<file path="config.mk">
export PLATFORM = ihp-sg13g2
export DESIGN_NAME = mesh_led_scheduler_flat
export DESIGN_NICKNAME = d
export VERILOG_FILES = /design/src/rtl/mesh_led_scheduler_pkg.sv /design/src/rtl/mesh_led_scheduler_if.sv /design/src/rtl/mesh_led_scheduler_arbiter.sv /design/src/rtl/mesh_led_scheduler.sv /design/src/flat_wrapper.sv
export SDC_FILE = /design/constraint.sdc
export NUM_CORES = 1
export LEC_CHECK = 0
export ABC_AREA = 1
export BUFFER_PORTS_ARGS = -buffer_cell sg13g2_buf_4
export CAP_MARGIN = 25
export CORE_UTILIZATION = 41
export DETAILED_ROUTE_END_ITERATION = 7
export SYNTH_ARGS = -nofsm -noshare
export SYNTH_HDL_FRONTEND = slang
export SYNTH_SLANG_ARGS = --single-unit
</file>
<file path="constraint.sdc">
create_clock -name clk -period 3.3 [get_ports clk]
set_input_delay 0.825 -clock clk [delete_from_list [all_inputs] [get_ports clk]]
set_output_delay 0.825 -clock clk [all_outputs]
set_load 0.02 [all_outputs]
</file>
<file path="src/rtl/mesh_led_scheduler_pkg.sv">
// Shared constants, display state type and ID helper for the sensor-mesh LED scheduler.
package mesh_pkg;
    localparam int NODES = 16;
    localparam int ID_W  = 4;
    localparam int DEPTH = 8;
    localparam int PTR_W = 3;
    localparam int CNT_W = 4;

    typedef enum logic [1:0] {
        IDLE = 2'd0,
        SHOW = 2'd1,
        GAP  = 2'd2
    } disp_state_t;

    function automatic logic [ID_W-1:0] next_id(input logic [ID_W-1:0] id);
        return id + 4'd1;
    endfunction
endpackage

</file>
<file path="src/rtl/mesh_led_scheduler_if.sv">
// Alert inputs, display outputs and queue status of the mesh LED scheduler.
interface mesh_led_scheduler_if;
    import mesh_pkg::*;

    logic [NODES-1:0] node_alert;
    logic             enable;
    logic [ID_W-1:0]  led;
    logic             led_valid;
    logic [CNT_W-1:0] fifo_count;
    logic             fifo_full;
    logic             dropped;

    modport master (
        output node_alert, enable,
        input  led, led_valid, fifo_count, fifo_full, dropped
    );

    modport slave (
        input  node_alert, enable,
        output led, led_valid, fifo_count, fifo_full, dropped
    );
endinterface

</file>
<file path="src/rtl/mesh_led_scheduler_arbiter.sv">
// Combinational round-robin pick of the first pending node at or above rr_ptr.
module mesh_rr_arbiter
    import mesh_pkg::*;
(
    input  logic [NODES-1:0] pending,
    input  logic [ID_W-1:0]  rr_ptr,
    output logic             gnt_valid,
    output logic [ID_W-1:0]  gnt_id
);
    logic [ID_W-1:0] idx_s;
    logic            hit_s;

    // Upward scan; the 4-bit index wraps 15->0 on its own.
    always_comb begin
        gnt_valid = 1'b0;
        gnt_id    = {ID_W{1'b0}};
        idx_s     = {ID_W{1'b0}};
        hit_s     = 1'b0;
        for (int i = 0; i < NODES; i++) begin
            idx_s     = rr_ptr + ID_W'(i);
            hit_s     = pending[idx_s] & ~gnt_valid;
            gnt_id    = hit_s ? idx_s : gnt_id;
            gnt_valid = gnt_valid | hit_s;
        end
    end
endmodule

</file>
<file path="src/rtl/mesh_led_scheduler.sv">
// Captures node alert rises, queues node IDs round-robin and paces them onto the LEDs.
module mesh_led_scheduler
    import mesh_pkg::*;
#(
    parameter int HOLD_CYC = 25_000_000,
    parameter int GAP_CYC  = 2_500_000
) (
    input  logic                 clk,
    input  logic                 reset,
    mesh_led_scheduler_if.slave  bus
);
    localparam int MAX_CYC = (HOLD_CYC > GAP_CYC) ? HOLD_CYC : GAP_CYC;
    localparam int HC_W    = ($clog2(MAX_CYC) < 1) ? 1 : $clog2(MAX_CYC);
    localparam logic [HC_W-1:0]  HOLD_LOAD = HC_W'(HOLD_CYC - 1);
    localparam logic [HC_W-1:0]  GAP_LOAD  = HC_W'(GAP_CYC - 1);
    localparam logic [CNT_W-1:0] FULL_CNT  = CNT_W'(DEPTH);

    logic [NODES-1:0] alert_q_r, pending_r, rise_s, gnt_mask_s;
    logic [ID_W-1:0]  rr_ptr_r, arb_id_s, led_r, led_nxt_s;
    logic             arb_valid_s, push_s, pop_s;
    logic [ID_W-1:0]  mem_r [DEPTH];
    logic [PTR_W-1:0] wr_ptr_r, rd_ptr_r;
    logic [CNT_W-1:0] count_r, count_nxt_s;
    logic             fifo_full_r, dropped_r, led_valid_r, led_valid_nxt_s;
    disp_state_t      state_r, state_nxt_s;
    logic [HC_W-1:0]  hold_cnt_r, hold_nxt_s;

    mesh_rr_arbiter u_arb (
        .pending   (pending_r),
        .rr_ptr    (rr_ptr_r),
        .gnt_valid (arb_valid_s),
        .gnt_id    (arb_id_s)
    );

    // Grant uses the registered count, so a same-cycle pop never frees room for a push.
    assign rise_s     = bus.node_alert & ~alert_q_r;
    assign push_s     = arb_valid_s & (count_r < FULL_CNT);
    assign gnt_mask_s = push_s ? ({{(NODES-1){1'b0}}, 1'b1} << arb_id_s) : {NODES{1'b0}};

    // Queue occupancy after this cycle's push/pop.
    always_comb begin
        count_nxt_s = count_r;
        case ({push_s, pop_s})
            2'b10:   count_nxt_s = count_r + CNT_W'(1);
            2'b01:   count_nxt_s = count_r - CNT_W'(1);
            default: count_nxt_s = count_r;
        endcase
    end

    // Display pacing: SHOW for HOLD_CYC cycles, then GAP_CYC+1 blank cycles before a new pop.
    always_comb begin
        state_nxt_s     = state_r;
        hold_nxt_s      = hold_cnt_r;
        led_nxt_s       = led_r;
        led_valid_nxt_s = led_valid_r;
        pop_s           = 1'b0;
        case (state_r)
            IDLE: begin
                led_nxt_s       = {ID_W{1'b0}};
                led_valid_nxt_s = 1'b0;
                if (bus.enable && (count_r != {CNT_W{1'b0}})) begin
                    pop_s           = 1'b1;
                    led_nxt_s       = mem_r[rd_ptr_r];
                    led_valid_nxt_s = 1'b1;
                    hold_nxt_s      = HOLD_LOAD;
                    state_nxt_s     = SHOW;
                end else begin
                    state_nxt_s     = IDLE;
                end
            end
            SHOW: begin
                if (hold_cnt_r == {HC_W{1'b0}}) begin
                    led_nxt_s       = {ID_W{1'b0}};
                    led_valid_nxt_s = 1'b0;
                    hold_nxt_s      = GAP_LOAD;
                    state_nxt_s     = GAP;
                end else begin
                    hold_nxt_s      = hold_cnt_r - HC_W'(1);
                end
            end
            GAP: begin
                if (hold_cnt_r == {HC_W{1'b0}}) begin
                    state_nxt_s     = IDLE;
                end else begin
                    hold_nxt_s      = hold_cnt_r - HC_W'(1);
                end
            end
            default: begin
                led_nxt_s       = {ID_W{1'b0}};
                led_valid_nxt_s = 1'b0;
                hold_nxt_s      = {HC_W{1'b0}};
                state_nxt_s     = IDLE;
            end
        endcase
    end

    // Edge capture, pending set/clear (set wins), arbiter pointer and merge pulse.
    always_ff @(posedge clk or posedge reset) begin
        if (reset) begin
            alert_q_r <= {NODES{1'b0}};
            pending_r <= {NODES{1'b0}};
            rr_ptr_r  <= {ID_W{1'b0}};
            dropped_r <= 1'b0;
        end else begin
            alert_q_r <= bus.node_alert;
            pending_r <= (pending_r & ~gnt_mask_s) | rise_s;
            dropped_r <= |(rise_s & pending_r & ~gnt_mask_s);
            if (push_s) begin
                rr_ptr_r <= next_id(arb_id_s);
            end
        end
    end

    // Node-ID queue storage, pointers and status.
    always_ff @(posedge clk or posedge reset) begin
        if (reset) begin
            for (int i = 0; i < DEPTH; i++) begin
                mem_r[i] <= {ID_W{1'b0}};
            end
            wr_ptr_r    <= {PTR_W{1'b0}};
            rd_ptr_r    <= {PTR_W{1'b0}};
            count_r     <= {CNT_W{1'b0}};
            fifo_full_r <= 1'b0;
        end else begin
            if (push_s) begin
                mem_r[wr_ptr_r] <= arb_id_s;
                wr_ptr_r        <= wr_ptr_r + PTR_W'(1);
            end
            if (pop_s) begin
                rd_ptr_r <= rd_ptr_r + PTR_W'(1);
            end
            count_r     <= count_nxt_s;
            fifo_full_r <= (count_nxt_s == FULL_CNT);
        end
    end

    // Display state and registered LED outputs.
    always_ff @(posedge clk or posedge reset) begin
        if (reset) begin
            state_r     <= IDLE;
            hold_cnt_r  <= {HC_W{1'b0}};
            led_r       <= {ID_W{1'b0}};
            led_valid_r <= 1'b0;
        end else begin
            state_r     <= state_nxt_s;
            hold_cnt_r  <= hold_nxt_s;
            led_r       <= led_nxt_s;
            led_valid_r <= led_valid_nxt_s;
        end
    end

    assign bus.led        = led_r;
    assign bus.led_valid  = led_valid_r;
    assign bus.fifo_count = count_r;
    assign bus.fifo_full  = fifo_full_r;
    assign bus.dropped    = dropped_r;
endmodule

</file>
<file path="src/flat_wrapper.sv">
// flat-port wrapper written by rule: the top's interface ports become plain ports
module mesh_led_scheduler_flat import mesh_pkg::*;
#(
    parameter int HOLD_CYC = 25_000_000,
    parameter int GAP_CYC  = 2_500_000
)
  (clk, reset, bus_node_alert, bus_enable, bus_led, bus_led_valid, bus_fifo_count, bus_fifo_full, bus_dropped);
  mesh_led_scheduler_if bus_i ();
  input  logic clk;
  input  logic reset;
  input wire logic [$bits(bus_i.node_alert)-1:0] bus_node_alert;
  input wire logic [$bits(bus_i.enable)-1:0] bus_enable;
  output wire logic [$bits(bus_i.led)-1:0] bus_led;
  output wire logic [$bits(bus_i.led_valid)-1:0] bus_led_valid;
  output wire logic [$bits(bus_i.fifo_count)-1:0] bus_fifo_count;
  output wire logic [$bits(bus_i.fifo_full)-1:0] bus_fifo_full;
  output wire logic [$bits(bus_i.dropped)-1:0] bus_dropped;
  assign bus_i.node_alert = bus_node_alert;
  assign bus_i.enable = bus_enable;
  assign bus_led = bus_i.led;
  assign bus_led_valid = bus_i.led_valid;
  assign bus_fifo_count = bus_i.fifo_count;
  assign bus_fifo_full = bus_i.fifo_full;
  assign bus_dropped = bus_i.dropped;
  mesh_led_scheduler #(.HOLD_CYC(HOLD_CYC), .GAP_CYC(GAP_CYC)) u_core (.clk(clk), .reset(reset), .bus(bus_i));
endmodule
</file>
# Word level (Yosys, flattened, before mapping)
# Index checks and enable logic that the tools add are counted.
# Widths: inputs -> output; s select.
[word_totals]
input_bits = 19
reg_bits = 112
output_inout_bits = 11
[op_classes]
n_reduce_logical = 9
muxes = 71
n_addsub = 21
shift = 1
bitwise = 56
n_lt_le_gt_ge = 20
n_eq_ne = 9
[ops]
columns = ["operator", "n"]
rows = [
  ["$mux 4", 21],
  ["$lt 4x5->1 const B", 16],
  ["$mux 25", 3],
  ["$pmux 25 s3", 1],
  ["$and 16x16->16", 4],
  ["$bmux 1 s4", 16],
  ["$add 4x4->4 const B", 8],
  ["$bwmux 32", 1],
  ["$not 16->16", 2],
  ["$logic_not 25->1", 1],
  ["$sub 25x1->25 const B", 1],
  ["$mux 1", 20],
  ["$add 4x3->4 const B", 4],
  ["$and 1x1->1", 16],
  ["$mux 16", 1],
  ["$not 1->1", 16],
  ["$or 16x16->16", 1],
  ["$reduce_or 16->1", 1],
  ["$shl 1x4->16 const A", 1],
  ["$or 1x1->1", 15],
  ["$add 4x1->4 const B", 3],
  ["$bmux 4 s3", 1],
  ["$demux 4 s3", 1],
  ["$pmux 4 s3", 1],
  ["other kinds (20)", 32],
]

# Longest topological paths before layout
# Gate-level depths: netlist of run 1.
[logic_depth]
ltp_word = 52
depth_mapped = 35
depth_no_buf = 34

# Cells and area by module
# A second synthesis of run 1 with hierarchy kept.
[hier_totals]
hier_cells = 884
area_unflattened_um2 = 12130.5
[modules_own_cells]
columns = ["module", "cells_per_inst", "instances", "area_each_um2"]
rows = [
  ["mesh_led_scheduler", 576, 1, 9436.2],
  ["mesh_rr_arbiter", 308, 1, 2694.3],
]

# Least setup slack after synthesis of run 1
# OpenSTA, ideal clock, no wires.
[synth_path]
path_type = "flip-flop to flip-flop"
startpoint = "reg u_core.rr_ptr_r[1]"
endpoint = "reg u_core.dropped_r, in the netlist u_core.bus.dropped"
path_buffers = 2
setup_ns = 0.126
path_slack_ns = 0.685
period_less_slack_ns = 2.615
required_ns = 3.174
arrival_ns = 2.489
path_stages_with_launch = 23
cell_sequence = "dfrbpq_1 > buf_8 > xnor2_1 > inv_2 > mux2_1 > nor2_1 > nor2_1 > nand3_1 > nor3_2 > nand3_1 > nor3_2 > nand3_1 > nor3_2 > nand3_1 > nor2_1 > nor2_1 > nand2_2 > buf_4 > nand3_1 > nor3_2 > nor3_1 > nor3_2 > nand3_1"
[synth_via]
elab_chain_len = 52
[synth_lines]
columns = ["element", "line_no", "rtl"]
rows = [
  ["start: declaration", "mesh_led_scheduler.sv:19", "logic [ID_W-1:0] rr_ptr_r, arb_id_s, led_r, led_nxt_s;"],
  ["start signal: assignment", "mesh_led_scheduler.sv:102", "rr_ptr_r <= {ID_W{1'b0}};"],
  ["start signal: assignment", "mesh_led_scheduler.sv:109", "rr_ptr_r <= next_id(arb_id_s);"],
  ["$add 4x1->4 or $bmux 1 s4 (tied branches)", "mesh_led_scheduler_arbiter.sv:20, mesh_led_scheduler_arbiter.sv:21", ""],
  ["$bmux 1 s4 or $mux 1 (tied branches)", "mesh_led_scheduler_arbiter.sv:21", "hit_s = pending[idx_s] & ~gnt_valid;"],
  ["$mux 1 (not written as such) or $not 1->1 (tied branches)", "mesh_led_scheduler_arbiter.sv:21", ""],
  ["$and 1x1->1", "mesh_led_scheduler_arbiter.sv:21", ""],
  ["$or 1x1->1", "mesh_led_scheduler_arbiter.sv:23", "gnt_valid = gnt_valid | hit_s;"],
  ["$not 1->1", "mesh_led_scheduler_arbiter.sv:21", ""],
  ["$and 1x1->1", "mesh_led_scheduler_arbiter.sv:21", ""],
  ["$or 1x1->1", "mesh_led_scheduler_arbiter.sv:23", ""],
  ["[... 36 more ...]", "--", ""],
  ["$not 1->1", "mesh_led_scheduler_arbiter.sv:21", ""],
  ["$and 1x1->1", "mesh_led_scheduler_arbiter.sv:21", ""],
  ["$mux 4 or $or 1x1->1 (tied branches)", "mesh_led_scheduler_arbiter.sv:22, mesh_led_scheduler_arbiter.sv:23", ""],
  ["$shl 1x4->16 or $and 1x1->1 (tied branches)", "mesh_led_scheduler.sv:38, mesh_led_scheduler.sv:37", ""],
  ["$mux 16 *", "mesh_led_scheduler.sv:38", "assign gnt_mask_s = push_s ? ({{(NODES-1){1'b0}}, 1'b1} << arb_id_s) : {NODES{1'b0}};"],
  ["$not 16->16 *", "mesh_led_scheduler.sv:107", "dropped_r <= |(rise_s & pending_r & ~gnt_mask_s);"],
  ["$and 16x16->16 *", "mesh_led_scheduler.sv:107", ""],
  ["$reduce_or 16->1 *", "mesh_led_scheduler.sv:107", ""],
  ["end signal: assignment", "mesh_led_scheduler.sv:107", ""],
  ["end: declaration", "mesh_led_scheduler.sv:24", "logic fifo_full_r, dropped_r, led_valid_r, led_valid_nxt_s;"],
]
# Every way passes the cells marked *; elsewhere a longest branch is shown, timed or not. The select of a mux whose other input is x is not followed.
# A chain may end at the register's enable or synchronous reset.

# Final worst setup path of run 1
[layout_path]
startpoint = "reg u_core.rr_ptr_r[0]"
endpoint = "reg u_core.rr_ptr_r[2]"
[layout_via]
elab_chain_len = 48
[layout_lines]
columns = ["element", "line_no"]
rows = [
  ["$add 4x1->4 or $bmux 1 s4 (tied branches)", "mesh_led_scheduler_arbiter.sv:20, mesh_led_scheduler_arbiter.sv:21"],
  ["$bmux 1 s4 or $mux 1 (tied branches)", "mesh_led_scheduler_arbiter.sv:21"],
  ["$mux 1 (not written as such) or $not 1->1 (tied branches)", "mesh_led_scheduler_arbiter.sv:21"],
  ["$and 1x1->1", "mesh_led_scheduler_arbiter.sv:21"],
  ["$or 1x1->1", "mesh_led_scheduler_arbiter.sv:23"],
  ["$not 1->1", "mesh_led_scheduler_arbiter.sv:21"],
  ["$and 1x1->1", "mesh_led_scheduler_arbiter.sv:21"],
  ["$or 1x1->1", "mesh_led_scheduler_arbiter.sv:23"],
  ["[... 32 more ...]", "--"],
  ["$or 1x1->1", "mesh_led_scheduler_arbiter.sv:23"],
  ["$not 1->1", "mesh_led_scheduler_arbiter.sv:21"],
  ["$and 1x1->1", "mesh_led_scheduler_arbiter.sv:21"],
  ["$or 1x1->1", "mesh_led_scheduler_arbiter.sv:23"],
  ["$not 1->1", "mesh_led_scheduler_arbiter.sv:21"],
  ["$and 1x1->1", "mesh_led_scheduler_arbiter.sv:21"],
  ["$mux 4 or $or 1x1->1 (tied branches)", "mesh_led_scheduler_arbiter.sv:22, mesh_led_scheduler_arbiter.sv:23"],
  ["$add 4x1->4 or $and 1x1->1 (tied branches)", "mesh_led_scheduler_pkg.sv:16, mesh_led_scheduler.sv:37"],
]
# Parallel ways exist; a longest one is shown, timed or not. The select of a mux whose other input is x is not followed.

==> results of run 1 <==
==> cell usage after synthesis (all sizes together) <==
library cell    n
a21o           19
and3            1
or2             2
and2            3
xnor2          20
a22oi          17
dfrbpq        112
nand2         170
nand3b          1
nand4          11
or3             1
xor2            4
a21oi          55
nor3           22
nor4            2
mux2            5
nand2b         15
nand3          89
inv           100
buf            26
nor2b          22
nor2          126
o21ai          65
==> flip-flops by register name (all words and copies together), names as in the netlist <==
name	flops
u_core.rr_ptr_r	4
u_core.bus.led_valid	1
u_core.rd_ptr_r	3
u_core.bus.fifo_full	1
u_core.pending_r	16
u_core.bus.dropped	1
u_core.bus.led	4
u_core.wr_ptr_r	3
u_core.hold_cnt_r	25
u_core.state_r	2
u_core.alert_q_r	16
u_core.bus.fifo_count	4
u_core.mem_r	32
==> cells by family after synthesis <==
logic type	share of synthesized area (%)
and+or+nand+nor	31.7
DFF	45.0
buffers and inverters	7.26
muxes	0.743
AOI/OAI and AO/OA	12.5
xor gates and xnor gates	2.85
==> through the flow <==
stage / hold WS (ns) / std cells / util [%] / area (sq um) / setup TNS (ns)
after floorplan: 0.260 / 888 / - / 12200 / 0
after global placement: 0.270 / 951 / 43.8 / 12800 / 0
after detailed placement: 0.273 / 951 / 43.8 / 12800 / 0
after CTS: 0.281 / 968 / 46.3 / 13500 / 0
after global routing: 0.298 / 999 / 47.5 / 13900 / -0.330
final: 0.277 / 999 / 47.5 / 13900 / 0
==> layer usage <==
layer / vias up / wire, um / global-route usage, %
Metal5: - / 0 / 0
Metal3: 79 / 10500 / 12.2
Metal1: 3217 / - / -
Metal2: 2781 / 12100 / 17.1
Metal4: 0 / 404 / 0
==> worst min path at each step <==
stage                                           to  slack [ns]  cells past startpoint
detailed placement  u_core.wr_ptr_r[0]$_DFFE_PP0P_        0.27                      1
global placement    u_core.wr_ptr_r[0]$_DFFE_PP0P_        0.27                      1
global route        u_core.wr_ptr_r[0]$_DFFE_PP0P_        0.30                      1
finish              u_core.wr_ptr_r[0]$_DFFE_PP0P_        0.28                      1
CTS                 u_core.wr_ptr_r[0]$_DFFE_PP0P_        0.28                      1
floorplan           u_core.wr_ptr_r[0]$_DFFE_PP0P_        0.26                      1
==> worst max-delay path, delay by kind of cell, from the launching register on <==
kind	cells	cell delay [ns]
AOI/OAI and AO/OA	2	0.18
buffers and inverters	5	0.60
DFF	1	0.22
and+or+nand+nor	16	1.95
==> what timing repair did <==
action	CTS	global route
gates resized for setup	0	31
setup buffers	0	31
endpoints found under the setup margin	0	45
==> area by class of cell <==
type / instances / area [sq um]
clock buffers: 17 / 749
fillers: 1771 / 15300
inverters: 100 / 579
multi-input cells: 650 / 5880
flip-flops and latches: 112 / 5490
repair buffers: 120 / 1200
==> flow_summary.json, run 1 <==
{
  "status": "complete, but fails checks",
  "violations": "fanout limit",
  "rsz0062_at_grt": "true",
  "ys_types": 33,
  "crit_arrival_ns": 3.26,
  "fin_nets": 1020,
  "path_max_fanout": 7,
  "design.core.area_sq_um": 29200,
  "clk_latency_ns": 0.31,
  "maxCapViolCount": 0,
  "clk_path_buf_depth": 2,
  "drive_gt1_share_pct": 13.2,
  "synth_fp_nets": 907,
  "drt-wirelength-per-cell_um": 23.0,
  "grt_start_max_net_pins": 17,
  "cts_tree": "done",
  "routed_wirelength_mm": 23.0,
  "synth_area_sq_um": 12200,
  "portBuffers": 29,
  "finalMaxSlewViolations": 0,
  "ios": 30,
  "dieArea_sq_um": 43100,
  "synth_area_leaders": "dfrbpq_1 45%, nand2_1 9.5%, nand3_1 6.6%",
  "endpoint_kind": "flip-flop",
  "grt_usage_pct": 7.22,
  "cts_root_buf": "buf_8",
  "gp_congestion": 0.472,
  "layout_commonest_cell": "nand2_1",
  "dpl.hpwl_mm": 17.8,
  "finalCritPeriodShare_pct": 93.8,
  "cp-startpoint": "u_core.rr_ptr_r[0]$_DFFE_PP0P_",
  "critPathMaxStageDelay_ns": 0.22,
  "grt_pass1_wl_mm": 36.5,
  "max_freq_mhz": 323,
  "ant_nets": 0,
  "first_global_vias": 6092,
  "yosysTopAreaCellShare_pct": 45.0,
  "place_ws_ns": 0.0891,
  "rows": 45,
  "clkTransAtPathRegs_ns": 0.03,
  "hold_class": "flip-flop to flip-flop",
  "initial_core_util_pct": 41.8,
  "setup.worst_path.class": "flip-flop to flip-flop",
  "n_antenna_cell": 0,
  "path_cells": "buf_8, nand3_1, nand2_2, buf_1, nand3_1, nand3_1, nand2_2, nor2_2, nand3_1, nor3_2, nand3_1, nor3_2, nand3_1, nor3_2, nand3_1, buf_1, nand3_1, nand2_2, buf_1, buf_2, o21ai_1, nand3_1, o21ai_1",
  "endpoint": "u_core.rr_ptr_r[2]$_DFFE_PP0P_",
  "synth_top_cell_by_area": "dfrbpq_1",
  "num_vias": 6077,
  "htree_levels": 4,
  "routed_via_density": 6.08,
  "hold_viol": 0,
  "regToRegStartpoint": "u_core.rr_ptr_r[0]$_DFFE_PP0P_",
  "min-delay-start": "u_core.wr_ptr_r[0]$_DFFE_PP0P_",
  "setup_ws_ns": 0.206,
  "yosysWarnings": 1,
  "setup_viol": 0,
  "min_period_ns": 3.09,
  "syn_area_per_cell_sq_um": 13.7,
  "worst_path_most_repeated_cell": "nand3_1",
  "rr_endpoint": "u_core.rr_ptr_r[2]$_DFFE_PP0P_",
  "seq_area_frac_synth_pct": 45.0,
  "syn_to_final_growth_pct": 13.8,
  "cts_buffers": 17,
  "reg2reg_slack_ns": 0.21,
  "drc": 0,
  "dr.pass1.iters": 5,
  "finClkSkew_ns": 0.0145,
  "slowest_stage": "dfrbpq_2",
  "final_cell_mix": "152 x nand2_1, 110 x dfrbpq_1, 107 x nor2_1",
  "maxSlewHeadroom_pct": 78.5,
  "die_height_um": 208,
  "synthCells": 888,
  "synth-seq-cells": 112,
  "drt_iter0_drc": 263,
  "grt_overflow": 0,
  "worstMarginPinSlew_ns": 0.538,
  "ctsHoldBuffers": 0,
  "nWellTaps": 0,
  "critPathLaunchType": "flip-flop",
  "drv_fanout": 1,
  "fp.dieW_um": 208,
  "antenna_found_initial": 0,
  "required_ns": 3.47,
  "ff2ff_path_depth": 23,
  "clock-sinks": 112
}
Power of run 1 is left out: the tool's default activity adds up to more than one toggle a clock period on the data nets, which glitch-free logic cannot reach.
==> run 2: changes to the inputs <==
- CORE_MARGIN: unset -> 22
- MAX_ROUTING_LAYER: unset -> Metal4
==> run 2 against run 1 <==
The flow still finishes with violations (fanout limit). Register-to-register slack about the same. Via count up 0.26%. Largest cell class unchanged. Clock-buffer cell count unchanged. Global-route usage up 1.7 points. Worst hold slack better by 0.0042 ns. Sequential share of layout area about the same. First-iteration DRC count up 18%. Critical path type unchanged.
==> flow_summary.json, run 2 (synthesized netlist as in run 1, its figures left out) <==
{
  "clkTransAtPathRegs_ns": 0.03,
  "max_freq_mhz": 323,
  "hold_path_depth": 1,
  "grt_usage_pct": 8.94,
  "grt_pass1_wl_mm": 36.1,
  "hold_viol": 0,
  "finClkSkew_ns": 0.0143,
  "min-delay-start": "u_core.wr_ptr_r[0]$_DFFE_PP0P_",
  "reg2reg_slack_ns": 0.20,
  "final_cell_mix": "158 x nand2_1, 109 x dfrbpq_1, 107 x nor2_1",
  "critPathMaxStageDelay_ns": 0.19,
  "metal4_length_um": 686,
  "drv_fanout": 1,
  "final_cells": 1005,
  "rsz0062_at_grt": "true",
  "worst_path_most_repeated_cell": "nor2_2",
  "dpl.hpwl_mm": 17.7,
  "hold_end": "u_core.wr_ptr_r[0]$_DFFE_PP0P_",
  "post-route-util_pct": 47.4,
  "min_period_ns": 3.10,
  "required_ns": 3.47,
  "critPathLaunchType": "flip-flop",
  "clk_path_buf_depth": 2,
  "fp.dieW_um": 217,
  "dp_cells": 956,
  "syn_to_final_growth_pct": 13.8,
  "drt-wirelength-per-cell_um": 22.7,
  "regMostFlops": "u_core.mem_r",
  "rows": 45,
  "ios": 30,
  "cts_root_buf": "buf_8",
  "maxSlewHeadroom_pct": 79.4,
  "routedLengthmetal2_mm": 12.0,
  "cts_tree": "done",
  "htree_levels": 4,
  "setup.worst_path.class": "flip-flop to flip-flop",
  "grt_start_max_net_pins": 17,
  "largest_reg_flops": 32,
  "status": "complete, but fails checks",
  "regToRegStartpoint": "u_core.hold_cnt_r[1]$_DFFE_PP0P_",
  "violations": "fanout limit",
  "slowest_stage": "dfrbpq_1",
  "initial_core_util_pct": 41.6,
  "antenna_found_initial": 0,
  "n_antenna_cell": 0,
  "drt_iter0_drc": 310,
  "cts_buffers": 17,
  "endpoint_kind": "flip-flop",
  "ff2ff_path_depth": 36,
  "dr.pass1.iters": 4,
  "fin_nets": 1026,
  "design.core.area_sq_um": 29300,
  "drive_gt1_share_pct": 11.9,
  "portBuffers": 29,
  "setup_viol": 0,
  "maxCapViolCount": 0,
  "die_height_um": 217,
  "n_fill_cell": 1802,
  "routed_wirelength_mm": 22.8,
  "nWellTaps": 0,
  "crit_arrival_ns": 3.26,
  "ctsHoldBuffers": 0,
  "ant_nets": 0,
  "wl_metal3_mm": 10.1,
  "dieArea_sq_um": 46900,
  "drc": 0,
  "top_layer": "Metal4",
  "first_global_vias": 6052,
  "routed_via_density": 6.06,
  "gp_congestion": 0.614,
  "worstMarginPinSlew_ns": 0.517,
  "path_max_fanout": 6,
  "finalCritPeriodShare_pct": 93.9,
  "clk_latency_ns": 0.30,
  "num_vias": 6093,
  "grt_overflow": 0,
  "layout_commonest_cell": "nand2_1",
  "rr_endpoint": "u_core.hold_cnt_r[11]$_DFFE_PP0P_",
  "clock-sinks": 112,
  "hold_class": "flip-flop to flip-flop",
  "finalMaxSlewViolations": 0,
  "largestRegisters": "u_core.mem_r (32), u_core.hold_cnt_r (25)"
}
[run 2: worst max-delay path: cells and delay by family (launching register included)]
kind / cells / cell delay [ns]
AOI/OAI and AO/OA: 2 / 0.12
and+or+nand+nor: 23 / 2.05
DFF: 1 / 0.19
buffers and inverters: 11 / 0.62
[run 2: stage by stage]
stage | hold WS [ns] | worst slack, ns | instance area, sq um | TNS, ns
after floorplan | 0.260 | 0.345 | 12200 | 0
after global placement | 0.274 | 0.191 | 12800 | 0
after detailed placement | 0.276 | 0.111 | 12800 | 0
after CTS | 0.287 | 0.0824 | 13600 | 0
after global routing | 0.296 | -0.0829 | 13900 | -0.776
final | 0.281 | 0.203 | 13900 | 0
[run 2: routing by layer]
metal | GRT usage (%) | vias up
Metal1 | - | 3230
Metal2 | 16.0 | 2756
Metal3 | 10.4 | 107
Metal4 | 0.0375 | 0
Metal5 | - | -
[run 2: area by class of cell]
cell class              instances  area [sq um]  area share, %
clock buffers                  17           749           5.40
inverters                     100           581           4.18
multi-input cells             650          5850           42.1
flip-flops and latches        112          5490           39.5
repair buffers                126          1220           8.77
[run 2: timing repair]
item	CTS	global route
endpoints found under the setup margin	0	36
setup buffers	0	32
gates resized for setup	0	23
[run 2: worst max path at each step]
| stage | endpoint | from | slack (ns) |
|---|---|---|---|
| global placement | u_core.hold_cnt_r[11]$_DFFE_PP0P_ | u_core.hold_cnt_r[0]$_DFFE_PP0P_ | 0.19 |
| floorplan | u_core.alert_q_r[0]$_DFF_PP0_ | reset | 0.35 |
| detailed placement | u_core.hold_cnt_r[11]$_DFFE_PP0P_ | u_core.hold_cnt_r[0]$_DFFE_PP0P_ | 0.11 |
| CTS | u_core.hold_cnt_r[11]$_DFFE_PP0P_ | u_core.hold_cnt_r[1]$_DFFE_PP0P_ | 0.08 |
| global route | u_core.hold_cnt_r[11]$_DFFE_PP0P_ | u_core.hold_cnt_r[1]$_DFFE_PP0P_ | -0.08 |
| finish | u_core.hold_cnt_r[11]$_DFFE_PP0P_ | u_core.hold_cnt_r[1]$_DFFE_PP0P_ | 0.20 |
Power of run 2 is left out for the same reason.
